File: src/rtl/seq_detect_ctrl.sv
// seq_detect_ctrl: feeds a parallel word MSB-first into an external
// 4x-run sequence detector, clears the detector before every word and
// counts the detector hits that belong to that word.
module seq_detect_ctrl #(
    parameter int WIDTH   = 16,
    parameter int DET_LAT = 1,
    parameter int CW      = $clog2(WIDTH + 1)
) (
    input  logic             clk,
    input  logic             rst,
    input  logic [WIDTH-1:0] word_in,
    input  logic             word_valid,
    output logic             word_ready,
    output logic             det_bit,
    output logic             det_clear_n,
    input  logic             det_hit,
    output logic [CW-1:0]    hit_count,
    output logic             done,
    output logic             busy
);

    // cnt must reach WIDTH+DET_LAT-1 (end of the drain phase)
    localparam int CNTW = $clog2(WIDTH + DET_LAT + 1);

    localparam logic [CNTW-1:0] SHIFT_LAST = CNTW'(WIDTH - 1);
    localparam logic [CNTW-1:0] DRAIN_LAST = CNTW'(WIDTH + DET_LAT - 1);
    localparam logic [CNTW-1:0] WIN_FIRST  = CNTW'(DET_LAT);

    typedef enum logic [2:0] {
        S_IDLE,
        S_CLEAR,
        S_SHIFT,
        S_DRAIN,
        S_DONE
    } state_t;

    state_t            state_q, state_d;
    logic [WIDTH-1:0]  sh_q, sh_d;
    logic [CNTW-1:0]   cnt_q, cnt_d;
    logic [CW-1:0]     hit_q, hit_d;
    logic              clr_n_q, clr_n_d;

    // State, shift register, counters and the detector clear line
    always_ff @(posedge clk or negedge rst) begin
        if (!rst) begin
            state_q <= S_IDLE;
            sh_q    <= '0;
            cnt_q   <= '0;
            hit_q   <= '0;
            clr_n_q <= 1'b0;
        end else begin
            state_q <= state_d;
            sh_q    <= sh_d;
            cnt_q   <= cnt_d;
            hit_q   <= hit_d;
            clr_n_q <= clr_n_d;
        end
    end

    // Next-state logic, bit shifting and windowed hit counting
    always_comb begin
        state_d = state_q;
        sh_d    = sh_q;
        cnt_d   = cnt_q;
        hit_d   = hit_q;
        clr_n_d = clr_n_q;

        case (state_q)
            S_IDLE: begin
                // The clear line keeps its value here, so after reset the
                // detector stays cleared until the first word arrives.
                if (word_valid) begin
                    sh_d    = word_in;
                    hit_d   = '0;
                    cnt_d   = '0;
                    clr_n_d = 1'b0;
                    state_d = S_CLEAR;
                end
            end
            S_CLEAR: begin
                clr_n_d = 1'b1;
                cnt_d   = '0;
                state_d = S_SHIFT;
            end
            S_SHIFT: begin
                sh_d  = {sh_q[WIDTH-2:0], 1'b0};
                cnt_d = cnt_q + CNTW'(1);
                if (cnt_q == SHIFT_LAST) begin
                    state_d = S_DRAIN;
                end
            end
            S_DRAIN: begin
                cnt_d = cnt_q + CNTW'(1);
                if (cnt_q == DRAIN_LAST) begin
                    state_d = S_DONE;
                end
            end
            S_DONE: begin
                state_d = S_IDLE;
            end
            default: begin
                state_d = S_IDLE;
            end
        endcase

        // Hits lag the driven bit by DET_LAT cycles; the window therefore
        // starts at cnt=DET_LAT and covers exactly WIDTH samples.
        if ((state_q == S_SHIFT || state_q == S_DRAIN) &&
            (cnt_q >= WIN_FIRST) && (cnt_q <= DRAIN_LAST) && det_hit) begin
            hit_d = hit_q + CW'(1);
        end
    end

    // Outputs decoded from registered state only
    always_comb begin
        word_ready  = (state_q == S_IDLE);
        busy        = (state_q == S_CLEAR) || (state_q == S_SHIFT) ||
                      (state_q == S_DRAIN);
        done        = (state_q == S_DONE);
        det_bit     = (state_q == S_SHIFT) && sh_q[WIDTH-1];
        det_clear_n = clr_n_q;
        hit_count   = hit_q;
    end

endmodule
File: config.mk
export PLATFORM = ihp-sg13g2
export DESIGN_NAME = seq_detect_ctrl
export DESIGN_NICKNAME = d
export VERILOG_FILES = /design/src/rtl/seq_detect_ctrl.sv
export SDC_FILE = /design/constraint.sdc
export NUM_CORES = 1
export LEC_CHECK = 0
export BUFFER_PORTS_ARGS = -buffer_cell sg13g2_buf_2
export CAP_MARGIN = 5
export CORE_MARGIN = 35
export CORE_UTILIZATION = 57
export CTS_CLUSTER_SIZE = 4
export DETAILED_ROUTE_END_ITERATION = 8
export PLACE_DENSITY = 0.83
export SYNTH_ARGS = -nofsm -noshare
export SYNTH_HDL_FRONTEND = slang
export SYNTH_SLANG_ARGS = --single-unit
File: constraint.sdc
create_clock -name clk -period 2.8 [get_ports clk]
set_input_delay 0.14 -clock clk [delete_from_list [all_inputs] [get_ports clk]]
set_output_delay 0.14 -clock clk [all_outputs]
set_load 0.01 [all_outputs]
==> impl_metrics.prom, run 1 <==
# TYPE chip_impl_metric gauge
chip_impl_metric{name="fanout_violations",unit=""} 0
chip_impl_metric{name="crit_path_max_fo",unit=""} 8
chip_impl_metric{name="worst-r2r-setup-slack",unit="ns"} 1.35
chip_impl_metric{name="drive_above_1_share",unit="%"} 22.3
chip_impl_metric{name="gp_routability_congestion",unit=""} 0.516
chip_impl_metric{name="utilization",unit="%"} 67.7
chip_impl_metric{name="die_height",unit="um"} 141
chip_impl_metric{name="cts-buffers-inserted",unit=""} 9
chip_impl_info{name="rsz0062_at_grt",value="no"} 1
chip_impl_metric{name="clock_latency_of_the_later_clocked_register_in_the_worst_skew_pair",unit="ns"} 0.22
chip_impl_metric{name="power",unit="mW"} 1.96
chip_impl_metric{name="total_number_of_vias",unit=""} 1164
chip_impl_metric{name="fin_crit_sh",unit="%"} 51.7
chip_impl_metric{name="power_density",unit="nW/um^2"} 600
chip_impl_metric{name="post_layout_worst_setup_margin",unit="ns"} 1.35
chip_impl_metric{name="die_area",unit="sq um"} 19900
chip_impl_metric{name="p_clk_share",unit="%"} 11.3
chip_impl_metric{name="switchingPower",unit="mW"} 0.515
chip_impl_metric{name="buffers_from_clock_root_to_sink_at_most",unit=""} 2
chip_impl_metric{name="grt_util_all_layers",unit="%"} 3.74
chip_impl_metric{name="pwr-share-comb",unit="%"} 39.2
chip_impl_info{name="post_synth_top_flop",value="sg13g2_dfrbpq_1"} 1
chip_impl_metric{name="critPathRequiredTime",unit="ns"} 2.90
chip_impl_metric{name="final_nets",unit=""} 208
chip_impl_metric{name="floorplan_row_count",unit=""} 18
chip_impl_metric{name="clk_transition_reported_paths",unit="ns"} 0.04
chip_impl_info{name="crit_path_cell_trace",value="nor2b_2, and2_1, buf_1, buf_1, mux2_1, mux2_1"} 1
chip_impl_metric{name="drc",unit=""} 0
chip_impl_metric{name="p_int",unit="mW"} 1.45
chip_impl_info{name="timing.critical_path.slowest_stage_cell",value="sg13g2_buf_1"} 1
chip_impl_metric{name="worst_path_largest_cell_delay",unit="ns"} 0.27
chip_impl_metric{name="drt-pass1-iter-count",unit=""} 4
chip_impl_metric{name="dieWidth",unit="um"} 141
chip_impl_metric{name="largest_net_degree_at_the_start_of_global_routing",unit=""} 9
chip_impl_metric{name="syn-instance-count",unit=""} 144
chip_impl_metric{name="post-route-min-period",unit="ns"} 1.45
chip_impl_metric{name="cts_htree_levels",unit=""} 3
chip_impl_metric{name="dr_wl_metal4",unit="um"} 99
chip_impl_metric{name="post_cts_resize_count",unit=""} 0
chip_impl_metric{name="core-area",unit="sq um"} 4830
chip_impl_info{name="tritoncts_clock_tree",value="built"} 1
chip_impl_info{name="worst_setup_path_end_kind",value="flop"} 1
chip_impl_metric{name="critical_path_data_arrival_time",unit="ns"} 1.54
chip_impl_metric{name="grt_metal3_usage",unit="%"} 5.74
chip_impl_metric{name="final_cells",unit=""} 188
chip_impl_metric{name="postRouteAntennaNets",unit=""} 0
chip_impl_metric{name="drt_wl_total",unit="um"} 5320
chip_impl_metric{name="vias_per_cell",unit=""} 6.19
chip_impl_metric{name="globalRoute.totalOverflow",unit=""} 0
chip_impl_metric{name="grt_pass1_wl",unit="um"} 8070
chip_impl_metric{name="slew_violations",unit=""} 0
chip_impl_metric{name="power.share.switching",unit="%"} 26.2
chip_impl_metric{name="timing.fmax",unit="MHz"} 691
chip_impl_metric{name="antenna_cells",unit=""} 0
chip_impl_metric{name="cts.sinks",unit=""} 30
chip_impl_metric{name="io-pin-count",unit=""} 30
chip_impl_metric{name="maxSlewHeadroom",unit="%"} 90.1
chip_impl_info{name="grt_most_used_layer",value="Metal2"} 1
chip_impl_metric{name="initial_core_util",unit="%"} 59.8
chip_impl_metric{name="sequentialPowerShare",unit="%"} 49.5
chip_impl_metric{name="vdd_ir_drop_max",unit="V"} 0.00316
chip_impl_metric{name="max_cap_violations",unit=""} 0
chip_impl_metric{name="post_cts.repair.setup_buffers",unit=""} 0
chip_impl_metric{name="hold_viol_final",unit=""} 0
chip_impl_info{name="timing.hold.worst.class",value="in -> reg"} 1
chip_impl_info{name="status",value="completed"} 1
chip_impl_metric{name="dpl_worst_slack",unit="ns"} 1.36
chip_impl_metric{name="grt_antenna_before_repair",unit=""} 0
chip_impl_metric{name="wirelength_metal2",unit="um"} 2930
chip_impl_metric{name="tap-cell-count",unit=""} 0
chip_impl_metric{name="leak",unit="nW"} 118
chip_impl_metric{name="cts-hold-fix-buffers",unit=""} 0
chip_impl_info{name="crit_type",value="reg -> reg"} 1
chip_impl_metric{name="post-route-cell-area",unit="sq um"} 3270
chip_impl_info{name="cp-start-kind",value="flop"} 1
chip_impl_metric{name="worst_hold_slack",unit="ns"} 0.0957
chip_impl_metric{name="flops_latches_synth",unit=""} 30
chip_impl_metric{name="synthToLayoutAreaGrowth",unit="%"} 13.1
chip_impl_metric{name="post_dp_hpwl",unit="um"} 4250
chip_impl_metric{name="setup_viol",unit=""} 0
chip_impl_metric{name="placed_cells_incl_taps",unit=""} 177
chip_impl_metric{name="grt.metal4_usage",unit="%"} 0
chip_impl_metric{name="wl_per_cell",unit="um"} 28.3
chip_impl_metric{name="final.setup.tns",unit="ns"} 0
chip_impl_metric{name="number_of_warnings_printed_during_yosys_synthesis",unit=""} 1
chip_impl_info{name="clock_tree.root_cell",value="sg13g2_buf_4"} 1
chip_impl_metric{name="port_buffers",unit=""} 29
chip_impl_metric{name="dpl_cell_area",unit="sq um"} 3130
chip_impl_metric{name="postSynthNetCount",unit=""} 164
chip_impl_metric{name="dr_wl_metal3",unit="um"} 2290
chip_impl_metric{name="grt_util_metal2",unit="%"} 9.64
chip_impl_metric{name="timing_worst_slew_pin_value",unit="ns"} 0.247
chip_impl_metric{name="grt_pass1_vias",unit=""} 1233
chip_impl_metric{name="worst_clock_skew",unit="ns"} 0.00419
chip_impl_metric{name="syn_area",unit="sq um"} 2890
chip_impl_metric{name="yosysSeqAreaShare",unit="%"} 50.8
chip_impl_metric{name="yosys.cell_types.count",unit=""} 27
chip_impl_metric{name="first_iter_violations",unit=""} 116
chip_impl_metric{name="synthesis.area_per_instance",unit="sq um"} 20.1
## critical path, delay by kind of cell (launching register included)
family        cells  cell delay (ns)
simple gates      2             0.31
buf+inv           2             0.47
flops             1             0.21
mux               2             0.34
## cell families (layout without fill, tap and decap cells)
family / count (synthesis) / in the layout / synth area share (%)
XOR/XNOR: 1 / 1 / 0.502
AO/OA/AOI/OAI: 17 / 17 / 6.20
AND/OR/NAND/NOR: 43 / 43 / 14.3
multiplexers: 36 / 36 / 22.6
buffers and inverters: 17 / 61 / 5.58
flip-flops: 30 / 30 / 50.8
## Yosys cell counts (all sizes together) (3+ instances only)
library cell / number / area, sq um
buf: 8 / 112
nand2: 7 / 50.8
or2: 4 / 36.3
mux2: 36 / 653
inv: 9 / 49.0
nor3: 4 / 43.5
nand4: 3 / 32.7
nand3: 3 / 27.2
a22oi: 8 / 86.8
o21ai: 4 / 36.3
a21o: 3 / 38.1
nor2: 6 / 43.5
and2: 5 / 45.4
nand2b: 4 / 36.3
dfrbpq: 30 / 1470
## cell type report
type	count	area [sq um]
Multi-Input combinational cell	97	1260
Timing Repair Buffer	41	350
Fill cell	230	1560
Sequential cell	30	1470
Clock inverter	2	10.9
Inverter	9	49.0
Clock buffer	9	131
## routing by layer
layer | part of all wire [%] | up-vias
Metal4 | 1.9 | 0
Metal1 | - | 617
Metal5 | 0 | -
Metal2 | 55 | 531
Metal3 | 43 | 16
## path summary, 6_finish.rpt
path / cells after the start / from / end
worst max-delay path: 6 / state_q[1] / sh_q[10]
worst min-delay path: 3 / word_in[0] / sh_q[0]
worst max register to register: 6 / state_q[1] / sh_q[10]
min in group asynchronous: 1 / rst / hit_count[1]
max in group asynchronous: 2 / rst / sh_q[7]
worst min register to register: 2 / sh_q[0] / sh_q[0]
## state kept, by name (all words and copies together) (netlist names)
| register | flops |
|---|---|
| det_clear_n | 1 |
| cnt_q | 5 |
| hit_count | 5 |
| state_q | 3 |
| sh_q | 16 |
## power by group through the flow
| stage | clock network [mW] | logic (mW) | registers, mW |
|---|---|---|---|
| 6_report | 0.223 | 0.769 | 0.972 |
| 5_1_grt | 0.245 | 0.838 | 0.986 |
| 2_1_floorplan | 0 | 0.656 | 0.950 |
| 3_5_place_dp | 0 | 0.777 | 0.979 |
| 4_1_cts | 0.229 | 0.781 | 0.972 |
| 3_3_place_gp | 0 | 0.739 | 0.970 |
## cells in the final DEF, fill, tap and decap left out
cell type,instances
sg13g2_and4_1,1
sg13g2_nor3_1,3
sg13g2_dfrbpq_1,30
sg13g2_nor2_1,6
sg13g2_nor3_2,1
sg13g2_nand3b_1,1
sg13g2_nor2b_1,1
sg13g2_and2_1,5
sg13g2_and3_2,1
sg13g2_a21o_1,3
sg13g2_nor4_2,1
sg13g2_nand3_1,3
sg13g2_o21ai_1,4
sg13g2_buf_1,12
sg13g2_inv_1,11
sg13g2_nand2b_1,4
sg13g2_a21oi_1,2
sg13g2_nor2b_2,1
sg13g2_or2_1,4
sg13g2_buf_4,9
sg13g2_a22oi_1,8
sg13g2_or4_1,1
sg13g2_nand2_1,7
sg13g2_nand4_1,3
sg13g2_buf_2,29
sg13g2_xnor2_1,1
sg13g2_mux2_1,36
Note: power is estimated with default switching activity, not from simulation.
==> run 2: changes to the inputs <==
--- a/config.mk
+++ b/config.mk
@@ -5,13 +5,14 @@
 export SDC_FILE = /design/constraint.sdc
 export NUM_CORES = 1
 export LEC_CHECK = 0
+export ABC_AREA = 1
 export BUFFER_PORTS_ARGS = -buffer_cell sg13g2_buf_2
 export CAP_MARGIN = 5
 export CORE_MARGIN = 35
-export CORE_UTILIZATION = 57
+export CORE_UTILIZATION = 55
 export CTS_CLUSTER_SIZE = 4
 export DETAILED_ROUTE_END_ITERATION = 8
-export PLACE_DENSITY = 0.83
+export PLACE_DENSITY = 0.8
 export SYNTH_ARGS = -nofsm -noshare
 export SYNTH_HDL_FRONTEND = slang
 export SYNTH_SLANG_ARGS = --single-unit
==> constraint.sdc (replaced) <==
create_clock -name clk -period 1.44 [get_ports clk]
set_input_delay 0.072 -clock clk [delete_from_list [all_inputs] [get_ports clk]]
set_output_delay 0.072 -clock clk [all_outputs]
set_load 0.01 [all_outputs]
==> impl_metrics.prom, run 2 <==
# TYPE chip_impl_metric gauge
chip_impl_info{name="status",value="completed"} 1
chip_impl_metric{name="setup_viol",unit=""} 0
chip_impl_metric{name="maxSlewHeadroom",unit="%"} 90.8
chip_impl_metric{name="n_fill_cell",unit=""} 255
chip_impl_metric{name="vdd_ir_drop_max",unit="V"} 0.00965
chip_impl_metric{name="power",unit="mW"} 3.42
chip_impl_metric{name="worst_clock_skew",unit="ns"} 0.00348
chip_impl_metric{name="yosys.cell_types.count",unit=""} 22
chip_impl_metric{name="syn_area",unit="sq um"} 2800
chip_impl_metric{name="buffers_from_clock_root_to_sink_at_most",unit=""} 2
chip_impl_metric{name="post_cts_resize_count",unit=""} 0
chip_impl_info{name="netlist_top_cells_area",value="sg13g2_dfrbpq_1, sg13g2_o21ai_1, sg13g2_nand2_1"} 1
chip_impl_metric{name="timing_worst_slew_pin_value",unit="ns"} 0.230
chip_impl_metric{name="postRouteAntennaNets",unit=""} 0
chip_impl_info{name="final_cell_mix",value="sg13g2_nand2_1, sg13g2_o21ai_1, sg13g2_dfrbpq_1"} 1
chip_impl_metric{name="die_area",unit="sq um"} 20000
chip_impl_metric{name="leak",unit="nW"} 118
chip_impl_metric{name="number_of_warnings_printed_during_yosys_synthesis",unit=""} 1
chip_impl_metric{name="antenna_cells",unit=""} 0
chip_impl_metric{name="worst_reg2reg_path_depth",unit=""} 7
chip_impl_info{name="timing.hold.worst.class",value="in -> reg"} 1
chip_impl_info{name="synth_comb_area_leader",value="simple AND/OR/NAND/NOR gates"} 1
chip_impl_metric{name="floorplan_row_count",unit=""} 18
chip_impl_metric{name="cts-buffers-inserted",unit=""} 9
chip_impl_info{name="post-synth-top-count-cell",value="sg13g2_nand2_1"} 1
chip_impl_metric{name="crit_path_max_fo",unit=""} 8
chip_impl_metric{name="fanout_violations",unit=""} 0
chip_impl_metric{name="critPathRequiredTime",unit="ns"} 1.37
chip_impl_metric{name="drt_wl_total",unit="um"} 5260
chip_impl_info{name="rsz0062_at_grt",value="no"} 1
chip_impl_metric{name="timing.fmax",unit="MHz"} 848
chip_impl_metric{name="dr_wl_metal3",unit="um"} 2420
chip_impl_info{name="critical_path.endpoint",value="det_bit"} 1
chip_impl_metric{name="final_nets",unit=""} 248
chip_impl_info{name="r2r-start",value="state_q[0]"} 1
chip_impl_metric{name="vias_per_cell",unit=""} 5.79
chip_impl_metric{name="drive_above_1_share",unit="%"} 20.6
chip_impl_metric{name="post_cts.repair.setup_buffers",unit=""} 0
chip_impl_info{name="synth.cells.most_frequent",value="sg13g2_nand2_1, sg13g2_o21ai_1, sg13g2_dfrbpq_1, sg13g2_nand2b_1, sg13g2_nand3_1"} 1
chip_impl_metric{name="tap-cell-count",unit=""} 0
chip_impl_metric{name="clk_transition_reported_paths",unit="ns"} 0.04
chip_impl_metric{name="initial_core_util",unit="%"} 57.8
chip_impl_metric{name="largest_register_ffs",unit=""} 16
chip_impl_metric{name="postSynthNetCount",unit=""} 202
chip_impl_metric{name="wl_per_cell",unit="um"} 23.1
chip_impl_metric{name="core-area",unit="sq um"} 4830
chip_impl_metric{name="slew_violations",unit=""} 0
chip_impl_metric{name="clock_latency_of_the_later_clocked_register_in_the_worst_skew_pair",unit="ns"} 0.21
chip_impl_metric{name="synthSimpleGateAreaFrac",unit="%"} 26.2
chip_impl_metric{name="grt_pass1_wl",unit="um"} 8370
chip_impl_metric{name="cts-hold-fix-buffers",unit=""} 0
chip_impl_info{name="clock_tree.root_cell",value="sg13g2_buf_4"} 1
chip_impl_metric{name="switchingPower",unit="mW"} 1.08
chip_impl_metric{name="port_buffers",unit=""} 29
chip_impl_metric{name="drt-pass1-iter-count",unit=""} 4
chip_impl_metric{name="first_iter_violations",unit=""} 89
chip_impl_info{name="largest_register",value="sh_q"} 1
chip_impl_metric{name="post-route-min-period",unit="ns"} 1.18
chip_impl_metric{name="power.share.switching",unit="%"} 31.5
chip_impl_metric{name="grt_util_all_layers",unit="%"} 3.76
chip_impl_metric{name="worst-r2r-setup-slack",unit="ns"} 0.30
chip_impl_metric{name="cts.sinks",unit=""} 30
chip_impl_metric{name="synthesis.area_per_instance",unit="sq um"} 15.4
chip_impl_metric{name="sequentialPowerShare",unit="%"} 53.6
chip_impl_metric{name="fin_crit_sh",unit="%"} 81.9
chip_impl_info{name="worst_setup_path_end_kind",value="output port"} 1
chip_impl_info{name="startpoint",value="state_q[1]"} 1
chip_impl_metric{name="yosysSeqAreaShare",unit="%"} 52.6
chip_impl_metric{name="largest_net_degree_at_the_start_of_global_routing",unit=""} 9
chip_impl_metric{name="pwr-share-comb",unit="%"} 34.0
chip_impl_metric{name="synthMuxAreaShare",unit="%"} 0
chip_impl_metric{name="total_number_of_vias",unit=""} 1319
chip_impl_metric{name="yosys_top_cell_area_share",unit="%"} 52.6
chip_impl_metric{name="utilization",unit="%"} 66.4
chip_impl_metric{name="globalRoute.totalOverflow",unit=""} 0
chip_impl_metric{name="wirelength_metal2",unit="um"} 2780
chip_impl_info{name="maxUsedRoutingLayer",value="Metal4"} 1
chip_impl_info{name="crit-reg2reg-capture",value="sh_q[3]"} 1
chip_impl_metric{name="grt_pass1_vias",unit=""} 1336
chip_impl_info{name="tritoncts_clock_tree",value="built"} 1
chip_impl_metric{name="synth_xor_xnor_area_share",unit="%"} 1.56
chip_impl_metric{name="drc",unit=""} 0
chip_impl_info{name="post_synth_top_flop",value="sg13g2_dfrbpq_1"} 1
chip_impl_metric{name="final.setup.tns",unit="ns"} 0
chip_impl_metric{name="dr_wl_metal4",unit="um"} 67
chip_impl_metric{name="flops_latches_synth",unit=""} 30
chip_impl_metric{name="io-pin-count",unit=""} 30
chip_impl_metric{name="grt_antenna_before_repair",unit=""} 0
chip_impl_metric{name="die_height",unit="um"} 141
chip_impl_info{name="commonest_non_fill_non_tap_cell_in_the_layout",value="sg13g2_nand2_1"} 1
chip_impl_metric{name="power_density",unit="nW/um^2"} 1070
chip_impl_metric{name="p_clk_share",unit="%"} 12.4
chip_impl_metric{name="max_cap_violations",unit=""} 0
chip_impl_metric{name="syn-instance-count",unit=""} 182
chip_impl_metric{name="p_int",unit="mW"} 2.35
chip_impl_metric{name="cts_htree_levels",unit=""} 3
chip_impl_metric{name="synthToLayoutAreaGrowth",unit="%"} 14.8
chip_impl_info{name="crit_type",value="reg -> out"} 1
chip_impl_metric{name="post_dp_hpwl",unit="um"} 4260
chip_impl_metric{name="hold_viol_final",unit=""} 0
chip_impl_metric{name="gp_routability_congestion",unit=""} 0.506
chip_impl_info{name="cp-start-kind",value="flop"} 1
chip_impl_metric{name="dieWidth",unit="um"} 141
chip_impl_metric{name="synth_compound_area_share",unit="%"} 14.0
chip_impl_metric{name="critical_path_data_arrival_time",unit="ns"} 1.11
chip_impl_info{name="yosysTopAreaCell",value="sg13g2_dfrbpq_1"} 1
-- run 2: layer usage --
metal | up-vias | GRT usage [%]
Metal3 | 14 | 6.20
Metal2 | 597 | 9.15
Metal4 | 0 | 0
Metal1 | 708 | -
Metal5 | - | 0
-- run 2: layout make-up --
| class | instances | area, sq um | area share (%) |
|---|---|---|---|
| Timing Repair Buffer | 41 | 350 | 10.9 |
| Clock buffer | 9 | 131 | 4.07 |
| Inverter | 12 | 81.6 | 2.54 |
| Multi-Input combinational cell | 134 | 1170 | 36.3 |
| Sequential cell | 30 | 1470 | 45.8 |
| Clock inverter | 2 | 10.9 | 0.339 |
-- run 2: power by group through the flow --
| stage | logic (mW) | clock network (mW) | registers [mW] |
|---|---|---|---|
| after global routing | 1.32 | 0.467 | 1.87 |
| final | 1.16 | 0.425 | 1.84 |
| after global placement | 1.11 | 0 | 1.84 |
| after CTS | 1.17 | 0.435 | 1.84 |
| after floorplan | 0.913 | 0 | 1.81 |
| after detailed placement | 1.16 | 0 | 1.85 |
-- run 2: worst max-delay path, stage by stage (launching register included) --
cell,delay [ns]
sg13g2_dfrbpq_1,0.25
sg13g2_nand2_1,0.14
sg13g2_inv_2,0.07
sg13g2_nand2_2,0.09
sg13g2_buf_1,0.17
sg13g2_nor2b_1,0.08
sg13g2_buf_2,0.10
-- run 2: worst min path at each step --
stage                           from        to  cells after the start
after CTS                 word_in[0]   sh_q[0]                      3
final                     word_in[0]   sh_q[0]                      3
after floorplan                  rst  cnt_q[0]                      0
after global placement    word_in[0]   sh_q[0]                      3
after detailed placement  word_in[0]   sh_q[0]                      3
after global routing      word_in[0]   sh_q[0]                      3
-- run 2: cell families after synthesis --
kind of cell           count (synthesis)
AND/OR/NAND/NOR                       88
XOR/XNOR                               3
flip-flops                            30
buffers and inverters                 18
AO/OA/AOI/OAI                         43
-- run 2: stage by stage --
stage / std cells / setup WS [ns] / cell area, sq um / hold WS (ns)
floorplan: 182 / 0.530 / 2800 / 0.169
global placement: 217 / 0.398 / 3070 / 0.251
detailed placement: 217 / 0.320 / 3070 / 0.263
CTS: 228 / 0.268 / 3210 / 0.0344
global route: 228 / 0.165 / 3210 / 0.0365
finish: 228 / 0.260 / 3210 / 0.0422
==> run 3: changes to the inputs <==
--- a/config.mk
+++ b/config.mk
@@ -9,10 +9,10 @@
 export BUFFER_PORTS_ARGS = -buffer_cell sg13g2_buf_2
 export CAP_MARGIN = 5
 export CORE_MARGIN = 35
-export CORE_UTILIZATION = 55
+export CORE_UTILIZATION = 50
 export CTS_CLUSTER_SIZE = 4
 export DETAILED_ROUTE_END_ITERATION = 8
-export PLACE_DENSITY = 0.8
+export PLACE_DENSITY = 0.77
 export SYNTH_ARGS = -nofsm -noshare
 export SYNTH_HDL_FRONTEND = slang
 export SYNTH_SLANG_ARGS = --single-unit
==> constraint.sdc (replaced) <==
create_clock -name clk -period 1 [get_ports clk]
set_input_delay 0.05 -clock clk [delete_from_list [all_inputs] [get_ports clk]]
set_output_delay 0.05 -clock clk [all_outputs]
set_load 0.01 [all_outputs]
==> impl_metrics.prom, run 3 (synthesized netlist as in run 2, its figures left out) <==
# TYPE chip_impl_metric gauge
chip_impl_metric{name="max_cap_violations",unit=""} 0
chip_impl_metric{name="power_density",unit="nW/um^2"} 1590
chip_impl_info{name="commonest_non_fill_non_tap_cell_in_the_layout",value="sg13g2_nand2_1"} 1
chip_impl_metric{name="clk_transition_reported_paths",unit="ns"} 0.04
chip_impl_metric{name="total_number_of_vias",unit=""} 1423
chip_impl_metric{name="largest_net_degree_at_the_start_of_global_routing",unit=""} 9
chip_impl_metric{name="leak",unit="nW"} 137
chip_impl_metric{name="buffers_from_clock_root_to_sink_at_most",unit=""} 2
chip_impl_metric{name="grt_pass1_vias",unit=""} 1409
chip_impl_metric{name="utilization",unit="%"} 65.2
chip_impl_metric{name="maxSlewHeadroom",unit="%"} 90.8
chip_impl_metric{name="cts-hold-fix-buffers",unit=""} 0
chip_impl_metric{name="placed_cells_incl_taps",unit=""} 227
chip_impl_metric{name="floorplan_row_count",unit=""} 19
chip_impl_metric{name="drt-pass1-iter-count",unit=""} 4
chip_impl_metric{name="antenna_cells",unit=""} 0
chip_impl_metric{name="core-area",unit="sq um"} 5340
chip_impl_metric{name="drc",unit=""} 0
chip_impl_metric{name="dpl_worst_slack",unit="ns"} 0.00877
chip_impl_metric{name="timing.fmax",unit="MHz"} 1030
chip_impl_metric{name="post_dp_hpwl",unit="um"} 4490
chip_impl_metric{name="power",unit="mW"} 5.54
chip_impl_metric{name="worst_clock_skew",unit="ns"} 0.00794
chip_impl_metric{name="drt_wl_total",unit="um"} 5880
chip_impl_metric{name="die_height",unit="um"} 145
chip_impl_metric{name="dieWidth",unit="um"} 145
chip_impl_metric{name="port_buffers",unit=""} 29
chip_impl_metric{name="timing_worst_slew_pin_value",unit="ns"} 0.230
chip_impl_metric{name="post-route-min-period",unit="ns"} 0.967
chip_impl_metric{name="crit_path_max_fo",unit=""} 6
chip_impl_metric{name="tap-cell-count",unit=""} 0
chip_impl_metric{name="final_nets",unit=""} 265
chip_impl_metric{name="worst_hold_slack",unit="ns"} 0.0309
chip_impl_metric{name="cts.sinks",unit=""} 30
chip_impl_info{name="clock_tree.root_cell",value="sg13g2_buf_4"} 1
chip_impl_metric{name="cts_htree_levels",unit=""} 3
chip_impl_metric{name="vias_per_cell",unit=""} 5.81
chip_impl_metric{name="wl_per_cell",unit="um"} 24.0
chip_impl_metric{name="first_iter_violations",unit=""} 68
chip_impl_metric{name="fanout_violations",unit=""} 0
chip_impl_metric{name="grt_util_all_layers",unit="%"} 3.71
chip_impl_metric{name="die_area",unit="sq um"} 21000
chip_impl_metric{name="n_fill_cell",unit=""} 286
chip_impl_info{name="crit_type",value="reg -> reg"} 1
chip_impl_metric{name="clock_latency_of_the_later_clocked_register_in_the_worst_skew_pair",unit="ns"} 0.22
chip_impl_metric{name="io-pin-count",unit=""} 30
chip_impl_metric{name="post_layout_worst_setup_margin",unit="ns"} 0.0334
chip_impl_metric{name="grt_pass1_wl",unit="um"} 8760
chip_impl_info{name="final_cell_mix",value="sg13g2_nand2_1, sg13g2_buf_2, sg13g2_o21ai_1"} 1
chip_impl_metric{name="setup_viol",unit=""} 0
chip_impl_metric{name="globalRoute.totalOverflow",unit=""} 0
chip_impl_metric{name="fin_crit_sh",unit="%"} 96.7
chip_impl_info{name="tritoncts_clock_tree",value="built"} 1
chip_impl_metric{name="synthToLayoutAreaGrowth",unit="%"} 24.6
chip_impl_metric{name="critical_path_data_arrival_time",unit="ns"} 1.06
chip_impl_metric{name="postRouteAntennaNets",unit=""} 0
chip_impl_metric{name="final_cells",unit=""} 245
chip_impl_metric{name="slew_violations",unit=""} 0
chip_impl_metric{name="cts-buffers-inserted",unit=""} 9
chip_impl_metric{name="initial_core_util",unit="%"} 52.3
chip_impl_info{name="timing.hold.worst.class",value="in -> reg"} 1
chip_impl_info{name="status",value="completed"} 1
chip_impl_metric{name="grt_antenna_before_repair",unit=""} 0
chip_impl_metric{name="gp_routability_congestion",unit=""} 0.500
chip_impl_info{name="largest_register",value="sh_q"} 1
chip_impl_metric{name="largest_register_ffs",unit=""} 16
chip_impl_info{name="rsz0062_at_grt",value="yes"} 1
chip_impl_metric{name="critPathRequiredTime",unit="ns"} 1.09
chip_impl_metric{name="hold_viol_final",unit=""} 0
chip_impl_metric{name="vdd_ir_drop_max",unit="V"} 0.0263
chip_impl_metric{name="drive_above_1_share",unit="%"} 27.3
chip_impl_info{name="worst_setup_path_end_kind",value="flop"} 1
chip_impl_info{name="cp-start-kind",value="flop"} 1
run 3: cell count changes in the layout (fill, tap and decap cells not counted), sizes merged:
cell  delta
buf     +17
run 3: what timing repair did:
item / CTS / global route
setup endpoints to repair: 2 / 23
setup buffers: 4 / 3
gates cloned: 0 / 0
pin swaps: 1 / 6
resized for setup: 4 / 23
run 3: metal layers:
metal / routed length (um) / GRT usage [%] / vias to the layer above
Metal2: 3330 / 9.38 / 647
Metal3: 2390 / 5.82 / 30
Metal1: - / - / 746
Metal5: 0 / 0 / -
Metal4: 163 / 0 / 0
run 3: cell type report:
class / instances / area, sq um / share of cell area, %
clock inverters: 2 / 10.9 / 0.312
clock buffers: 9 / 131 / 3.75
flip-flops and latches: 30 / 1480 / 42.3
repair buffers: 58 / 597 / 17.1
multi-input cells: 134 / 1180 / 33.9
inverters: 12 / 88.9 / 2.55
run 3: power by group:
group | switching, mW | internal, mW | total, mW
Clock | 0.294 | 0.334 | 0.629
Sequential | 0.247 | 2.41 | 2.66
Combinational | 1.19 | 1.06 | 2.25
Total | 1.73 | 3.81 | 5.54
run 3: through the flow:
stage / cell area (sq um) / TNS (ns)
after floorplan: 2800 / 0
after global placement: 3140 / 0
after detailed placement: 3140 / 0
after CTS: 3340 / 0
after global routing: 3480 / -0.0971
final: 3480 / 0
run 3: worst paths after layout:
kind	from	to	slack, ns	depth (start not counted)
max	state_q[2]	sh_q[15]	0.03	9
min	word_in[0]	sh_q[0]	0.03	3
max reg2reg	state_q[2]	sh_q[15]	0.03	9
min reg2reg	det_clear_n	det_clear_n	0.29	2
max in group asynchronous	rst	sh_q[4]	0.64	2
min in group asynchronous	rst	cnt_q[4]	0.06	1
run 3: critical path, cell delays in order, from the launching register on:
cell             delay, ns
sg13g2_dfrbpq_2       0.20
sg13g2_inv_4          0.03
sg13g2_nand2_2        0.06
sg13g2_inv_4          0.04
sg13g2_nand2_2        0.11
sg13g2_buf_2          0.11
sg13g2_buf_2          0.09
sg13g2_nand2b_1       0.04
sg13g2_o21ai_1        0.05
sg13g2_o21ai_1        0.10
